<file path="src/rtl/mc8051_instr_seq.sv">
// Instruction sequencer for the mc8051 core: fetches opcodes, steps ci_stage, owns the PC.
// Optional interrupt pseudo-opcode injection at instruction boundaries: MC8051_INT_INJECT_EN.
module mc8051_instr_seq #(
  parameter int                  PC_WIDTH     = 16,
  parameter logic [PC_WIDTH-1:0] RESET_VECTOR = '0,
  parameter logic [7:0]          INT_OPCODE   = 8'hA5
) (
  input  logic                i_clk,
  input  logic                i_rst_n,
  output logic                o_mem_req,
  output logic [PC_WIDTH-1:0] o_pc,
  input  logic [7:0]          i_mem_rdata,
  input  logic                i_mem_rvalid,
  input  logic                i_mc_last,
  input  logic                i_stall,
  input  logic                i_pc_inc,
  input  logic                i_pc_load,
  input  logic [PC_WIDTH-1:0] i_pc_load_val,
  input  logic                i_int_req,
  output logic [7:0]          o_instr_buffer,
  output logic [1:0]          o_ci_stage,
  output logic                o_instr_valid,
  output logic                o_seq_err
);

  typedef enum logic [1:0] {IDLE, FETCH, EXEC} state_e;

  state_e              state_q, state_d;
  logic [PC_WIDTH-1:0] pc_q, pc_d;
  logic [7:0]          buf_q, buf_d;
  logic [1:0]          stage_q, stage_d;
  logic                inj_q, inj_d;

  always_ff @(posedge i_clk or negedge i_rst_n) begin
    if (!i_rst_n) begin
      state_q <= IDLE;
      pc_q    <= RESET_VECTOR;
      buf_q   <= 8'h00;
      stage_q <= 2'b00;
      inj_q   <= 1'b0;
    end else begin
      state_q <= state_d;
      pc_q    <= pc_d;
      buf_q   <= buf_d;
      stage_q <= stage_d;
      inj_q   <= inj_d;
    end
  end

  // An overrun at stage 3 ends the instruction exactly like i_mc_last, but flags o_seq_err.
  always_comb begin
    state_d   = state_q;
    pc_d      = pc_q;
    buf_d     = buf_q;
    stage_d   = stage_q;
    inj_d     = inj_q;
    o_seq_err = 1'b0;
    unique case (state_q)
      IDLE: state_d = FETCH;
      FETCH: begin
        if (i_mem_rvalid) begin
          buf_d   = i_mem_rdata;
          pc_d    = pc_q + PC_WIDTH'(1);
          stage_d = 2'b00;
          inj_d   = 1'b0;
          state_d = EXEC;
        end
      end
      EXEC: begin
        if (!i_stall) begin
          if (i_pc_load) begin
            pc_d = i_pc_load_val;
          end else if (i_pc_inc) begin
            pc_d = pc_q + PC_WIDTH'(1);
          end
          if (i_mc_last || (stage_q == 2'd3)) begin
            o_seq_err = !i_mc_last;
            state_d   = FETCH;
`ifdef MC8051_INT_INJECT_EN
            // inj_q blocks a second injection right after an injected instruction.
            if (i_int_req && !inj_q) begin
              state_d = EXEC;
              buf_d   = INT_OPCODE;
              stage_d = 2'b00;
              inj_d   = 1'b1;
            end
`endif
          end else begin
            stage_d = stage_q + 2'd1;
          end
        end
      end
      default: state_d = IDLE;
    endcase
  end

`ifndef MC8051_INT_INJECT_EN
  logic unused_int;
  assign unused_int = ^{i_int_req, INT_OPCODE, inj_q};
`endif

  assign o_mem_req      = (state_q == FETCH);
  assign o_instr_valid  = (state_q == EXEC);
  assign o_pc           = pc_q;
  assign o_instr_buffer = buf_q;
  assign o_ci_stage     = stage_q;

endmodule

</file>
<file path="config.mk">
export PLATFORM = ihp-sg13g2
export DESIGN_NAME = mc8051_instr_seq
export DESIGN_NICKNAME = d
export VERILOG_FILES = /design/src/rtl/mc8051_instr_seq.sv
export SDC_FILE = /design/constraint.sdc
export NUM_CORES = 1
export LEC_CHECK = 0
export BUFFER_PORTS_ARGS = -buffer_cell sg13g2_buf_4
export CORE_ASPECT_RATIO = 0.8
export CORE_MARGIN = 25
export CORE_UTILIZATION = 40
export DETAILED_ROUTE_END_ITERATION = 8
export GPL_TIMING_DRIVEN = 0
export MAX_ROUTING_LAYER = Metal4
export PLACE_DENSITY = 0.74
export RECOVER_POWER = 25
export SETUP_SLACK_MARGIN = 0.3
export SLEW_MARGIN = 10
export SYNTH_ARGS = -nofsm -noshare
export SYNTH_HDL_FRONTEND = slang
export SYNTH_SLANG_ARGS = --single-unit
</file>
<file path="constraint.sdc">
create_clock -name i_clk -period 1.1 [get_ports i_clk]
set_input_delay 0.165 -clock i_clk [delete_from_list [all_inputs] [get_ports i_clk]]
set_output_delay 0.165 -clock i_clk [all_outputs]
set_load 0.05 [all_outputs]
</file>
==> impl_metrics.csv, run 1 <==
group,metric,value,unit
floorplan,start_util,41.66,%
floorplan,n_tap_cell,0,
route,wl,8.383,mm
timing,timing.fmax,890.6,MHz
global_route,grt_start_max_net_pins,9,
pwr,p_sw_share,37.02,%
status,violations,"setup timing",
pwr,p_comb_share,53.2,%
timing,skew,0.009837,ns
worst_setup_path,r2r_slack,-0.02,ns
global_route,grt_use_total,8.581,%
route,wl_per_cell,30.59,um
route,ant_nets,0,
logic_synthesis,ys_seq_elements,28,
timing,finalMaxSlewViolations,0,
timing,slew_headroom,89.99,%
global_route,grt_pass1_vias,1704,
worst_setup_path,endpoint_kind,"register",
worst_setup_path,slowest_delay,0.20,ns
timing,worst_pin_slew,0.2510,ns
timing,min_period,1.123,ns
timing,drv_fanout,0,
placement,pre_cts_slack,-0.3287,ns
global_route,grt_overflow,0,
placement,place_congestion,0.6255,
clock_tree,cts_buffers,5,
worst_setup_path,path_cells,"nand2b_2 -> nor3_2 -> or2_1 -> buf_8 -> buf_16 -> buf_16 -> o21ai_1 -> a22oi_1",
final_layout,areaGrowthSynthToFinish,62.90,%
status,outcome,"finished, violations left",
clock_tree,htree_num_levels,2,
route,drtIter0Drc,206,
worst_setup_path,cpMostUsedCell,"buf_16",
final_layout,layout_commonest_cell,"buf_4",
worst_setup_path,critPathSlowestCell,"dfrbpq_2",
worst_setup_path,required,1.16,ns
clock_tree,clockBufferDepth,2,
global_route,antenna_found_initial,0,
floorplan,io_pins,61,
timing,tns,-0.02502,ns
floorplan,rows,19,
clock_tree,cts-root-buf,"buf_4",
timing,whs,0.1365,ns
placement,dp_hpwl,5.661,mm
floorplan,core_area,6584,um2
final_layout,antenna_cells,0,
pwr,ir_drop,9544,uV
worst_setup_path,worstPathArrival,1.18,ns
pwr,p_per_area,1311,nW/um2
floorplan,die_x,142.6,um
placement,io_buffers,59,
pwr,internal_power,0.003690,W
flow_run,maxCapViolCount,0,
pwr,p_switching,0.002169,W
timing,min_period_over_period,102.1,%
floorplan,die_area,17690,um2
logic_synthesis,synth_cell_types,26,
final_layout,final_cell_mix,"55 x buf_4, 28 x o21ai_1, 24 x buf_1",
final_layout,final_util,67.87,%
worst_setup_path,critPathTopFamily,"simple AND/OR/NAND/NOR gates",
route,viasPerCell,6.157,
clock_tree,clkSlewWorstSetupHoldPaths,0.06,ns
route,metal3_length,3.214,mm
final_layout,stdcell_area,4469,um2
route,wl_metal2,4.668,mm
logic_synthesis,yosysTopAreaCellShare,50.01,%
timing,setup_viol,2,
timing,worst_slack,-0.02287,ns
final_layout,drive_above_1_share,45.26,%
clock_tree,clock_latency,0.20,ns
pwr,sequentialPowerShare,39.8,%
logic_synthesis,synth_cells,170,
global_route,grt_pass1_wl,12.15,mm
placement,dpl_cell_area,3754,um2
logic_synthesis,syn_area,2743,um2
logic_synthesis,yosysWarnings,1,
timing,finalHoldViolCount,0,
worst_setup_path,cp_max_fo,8,
worst_setup_path,critical_path_class,"reg2reg",
worst_setup_path,startpoint_type,"register",
clock_tree,cts_num_sinks,28,
timing,grt_setup_unrepaired,"true",
pwr,power.share.clock,7.0,%
route,drt_pre_antenna_iters,4,
min_path,hold_path.class,"in2reg",
logic_synthesis,ys_seq_area_share,50.01,%
pwr,leakage,179.1,nW
clock_tree,tritoncts,"done",
route,metal4_length,501,um
logic_synthesis,synth_top_area_cell,"dfrbpq_1",
final_layout,fin_nets,306,
worst_setup_path,crit_buf_inv,3,
floorplan,fp.dieH,124.1,um
route,vias,1687,
logic_synthesis,avgSynthCellArea,16.14,um2
logic_synthesis,synth_fp_nets,202,
route,drc,0,
logic_synthesis,synthTopCellsByArea,"dfrbpq_1 50%, o21ai_1 9.3%, mux2_1 6.0%, a21oi_1 4.6%, nand3_1 4.0%",
## metrics by stage
step                      std cells  power (W)
final                           274   0.005860
after global routing            274   0.006128
after floorplan                 170   0.003776
after detailed placement        241   0.004707
after CTS                       270   0.005662
after global placement          229   0.004625
## power by group through the flow
stage / Sequential (W) / Clock, W / Combinational [W]
detailed placement: 0.00235 / 0 / 0.00235
floorplan: 0.00297 / 0 / 0.000801
CTS: 0.00231 / 0.000429 / 0.00292
finish: 0.00233 / 0.000411 / 0.00312
global placement: 0.00233 / 0 / 0.00229
global route: 0.00238 / 0.000461 / 0.00329
## cell usage after synthesis
library cell / count
and4_1: 1
nand4_1: 3
nor2_2: 2
o21ai_1: 28
inv_1: 15
nand2_1: 7
buf_1: 4
buf_4: 1
or4_1: 1
a221oi_1: 1
or2_1: 3
a22oi_1: 10
nor2_1: 7
nor2b_1: 1
nor3_1: 5
nand2_2: 1
nand3_1: 12
a21oi_1: 14
dfrbpq_1: 28
a21o_1: 5
nor4_2: 1
nand2b_1: 2
nor3_2: 1
mux2_1: 9
and2_1: 5
buf_2: 3
## area by class of cell
cell class	instances	area, um2
Multi-Input combinational cell	119	1295
Sequential cell	28	1399
Timing Repair Buffer	97	1466
Clock buffer	7	87.09
Inverter	15	83.46
Fill cell	302	2116
Buffer	8	137.9
## tightest hold or removal path, stage by stage
cell     delay (ns)
buf_4          0.06
nand2_1        0.04
o21ai_1        0.04
## per-layer routing
| layer | GRT usage, % | share of wire [%] | vias up |
|---|---|---|---|
| Metal1 | - | - | 838 |
| Metal2 | 16.77 | 56 | 772 |
| Metal3 | 8.889 | 38 | 77 |
| Metal4 | 0 | 6.0 | 0 |
| Metal5 | - | 0 | - |
## registers in the layout (all words and copies together) (netlist names)
name	cells
o_pc	16
o_ci_stage	2
o_instr_buffer	8
state_q	2
## final timing paths
path	startpoint	to	cells past startpoint
max in group asynchronous	i_rst_n	o_instr_buffer[0]	4
worst min register to register	o_pc[6]	o_pc[6]	2
min in group asynchronous	i_rst_n	o_pc[0]	2
worst min-delay path	i_mem_rvalid	state_q[1]	3
worst max-delay path	state_q[0]	o_pc[1]	8
worst max register to register	state_q[0]	o_pc[1]	8
## cell families after synthesis
| group | after synthesis | synth area share (%) |
|---|---|---|
| buf+inv | 23 | 5.556 |
| mux | 9 | 5.953 |
| compound gates | 58 | 20.69 |
| simple gates | 52 | 17.79 |
| flops | 28 | 50.01 |
## what timing repair did
action,CTS,global route
pin swaps,21,10
setup buffers,22,4
setup endpoints to repair,37,40
resized for setup,50,20
hold buffers,0,0
Note: power is estimated with default switching activity, not from simulation.
==> run 2: changes to the inputs <==
Settings changed: CELL_PAD_IN_SITES_DETAIL_PLACEMENT from default to 1, CELL_PAD_IN_SITES_GLOBAL_PLACEMENT from default to 2, CORE_UTILIZATION 40 to 28, PLACE_DENSITY 0.74 to 0.81.
==> run 2 against run 1 <==
The run now ends clean; count of clock-buffer cells in the layout rose by 1; critical path type is now reg2out; final cell count rose by 7.7%; sequential power fell by 2%.
==> impl_metrics.csv, run 2 (same netlist as run 1, synthesis figures left out) <==
group,metric,value,unit
status,outcome,"complete, no violations",
min_path,hold_path.class,"in2reg",
placement,io_buffers,59,
route,ant_nets,0,
final_layout,fin_nets,326,
final_layout,drive_above_1_share,44.75,%
floorplan,die_area,22260,um2
route,vias,1672,
worst_setup_path,r2r-start,"o_pc[2]",
timing,timing.fmax,912.8,MHz
floorplan,rows,23,
timing,finalHoldViolCount,0,
worst_setup_path,crit_buf_inv,2,
clock_tree,clockBufferDepth,2,
floorplan,core_area,9556,um2
final_layout,final_util,48.78,%
pwr,sequentialPowerShare,37.4,%
route,drc,0,
worst_setup_path,path_cells,"nand2b_2 -> buf_1 -> nor2_2 -> and4_2 -> buf_8",
floorplan,die_x,160.7,um
final_layout,fillers,649,
timing,finalMaxSlewViolations,0,
final_layout,largest_reg_flops,16,
final_layout,antenna_cells,0,
global_route,grt_use_total,7.409,%
timing,min_period_over_period,99.60,%
route,viasPerCell,5.668,
pwr,internal_power,0.003880,W
floorplan,start_util,28.71,%
pwr,total_power,0.006104,W
clock_tree,tritoncts,"done",
final_layout,areaGrowthSynthToFinish,69.91,%
worst_setup_path,critPathSlowestCell,"dfrbpq_2",
worst_setup_path,endpoint_kind,"primary output",
route,drt_pre_antenna_iters,4,
global_route,grt_overflow,0,
timing,drv_fanout,0,
worst_setup_path,cp_max_fo,3,
route,drtIter0Drc,121,
route,wl_per_cell,30.34,um
final_layout,layout_commonest_cell,"buf_4",
pwr,p_comb_share,55.4,%
final_layout,multi_input_area,1286,um2
timing,worst_pin_slew,0.2611,ns
clock_tree,cts-root-buf,"buf_4",
clock_tree,cts_num_sinks,28,
worst_setup_path,critical_path_class,"reg2out",
worst_setup_path,r2r_end,"o_pc[14]",
pwr,ir_drop,11770,uV
worst_setup_path,required,0.94,ns
floorplan,io_pins,61,
min_path,min_to,"state_q[1]",
global_route,grt_pass1_vias,1885,
clock_tree,hold_buffers,0,
pwr,p_switching,0.002224,W
floorplan,n_tap_cell,0,
pwr,p_sw_share,36.43,%
global_route,antenna_found_initial,0,
timing,skew,0.003071,ns
placement,dp_hpwl,6.424,mm
clock_tree,htree_num_levels,2,
global_route,grt_pass1_wl,13.45,mm
pwr,leakage,320.8,nW
worst_setup_path,worstPathArrival,0.93,ns
pwr,power.share.clock,7.2,%
route,wl,8.950,mm
clock_tree,cts_buffers,5,
floorplan,fp.dieH,138.5,um
worst_setup_path,slowest_delay,0.20,ns
timing,grt_setup_unrepaired,"true",
placement,place_congestion,0.6384,
timing,setup_viol,0,
worst_setup_path,reg2regPathDepth,7,
worst_setup_path,critPathTopFamily,"simple AND/OR/NAND/NOR gates",
pwr,p_per_area,1310,nW/um2
final_layout,ff_latch_area,1401,um2
clock_tree,clock_latency,0.20,ns
worst_setup_path,startpoint_type,"register",
min_path,min_path_cells,3,
worst_setup_path,r2r_slack,0.01,ns
final_layout,final_cell_mix,"54 x buf_4, 38 x buf_1, 28 x o21ai_1",
global_route,grt_start_max_net_pins,9,
timing,min_period,1.096,ns
flow_run,maxCapViolCount,0,
min_path,worstHoldStart,"i_mem_rvalid",
timing,slew_headroom,89.59,%
clock_tree,clkSlewWorstSetupHoldPaths,0.06,ns
-- run 2: layout make-up --
type	count	share of cell area [%]
Buffer	8	3.075
Inverter	15	1.868
Multi-Input combinational cell	119	27.60
Timing Repair Buffer	117	35.38
Clock buffer	8	2.024
Sequential cell	28	30.05
-- run 2: metal layers --
layer	routed length (um)	part of all wire (%)	track usage, %	up-vias
Metal4	89	0.99	0	0
Metal3	3748	42	8.384	16
Metal1	-	-	-	877
Metal5	0	0	-	-
Metal2	5112	57	13.56	779
-- run 2: per-stage QoR --
step	setup WS, ns	instance area, um2	cells	hold slack [ns]	TNS (ns)
after detailed placement	-0.3562	3754	241	0.2904	-5.064
after global placement	-0.2088	3667	229	0.2888	-2.548
after CTS	0.003874	4344	278	0.1240	0
after global routing	-0.04555	4661	295	0.1069	-0.4325
after floorplan	-0.05286	2811	170	0.2606	-0.2940
final	0.004429	4661	295	0.1256	0
-- run 2: worst register-to-register path: stages, from the launching register on --
cell and delay (ns):
dfrbpq_2 0.20, nand4_1 0.12, buf_4 0.12, nor4_2 0.20, buf_2 0.14, nor2_2 0.03
o21ai_1 0.10, o21ai_1 0.06
-- run 2: power groups by stage --
stage          registers [W]  logic (W)  clock network, W
3_3_place_gp         0.00235    0.00232                 0
5_1_grt              0.00234    0.00359          0.000482
4_1_cts              0.00228    0.00299          0.000441
2_1_floorplan        0.00297   0.000801                 0
6_report             0.00229    0.00338          0.000438
3_5_place_dp         0.00236    0.00239                 0
-- run 2: worst max-delay path by stage --
stage	from	end	slack (ns)	depth (start not counted)
2_1_floorplan	o_pc[0]	o_pc[15]	-0.05	5
3_3_place_gp	o_pc[0]	o_pc[9]	-0.21	5
3_5_place_dp	state_q[0]	o_pc[15]	-0.36	8
4_1_cts	state_q[0]	o_pc[7]	0.004	8
5_1_grt	state_q[0]	o_pc[9]	-0.05	9
6_report	state_q[0]	o_seq_err	0.004	5
-- run 2: what timing repair did --
item                       4_1_cts  5_1_grt
pin swaps                       13       11
setup buffers                   29       17
setup endpoints to repair       37       48
cloned                           0        0
resized for setup               40       45
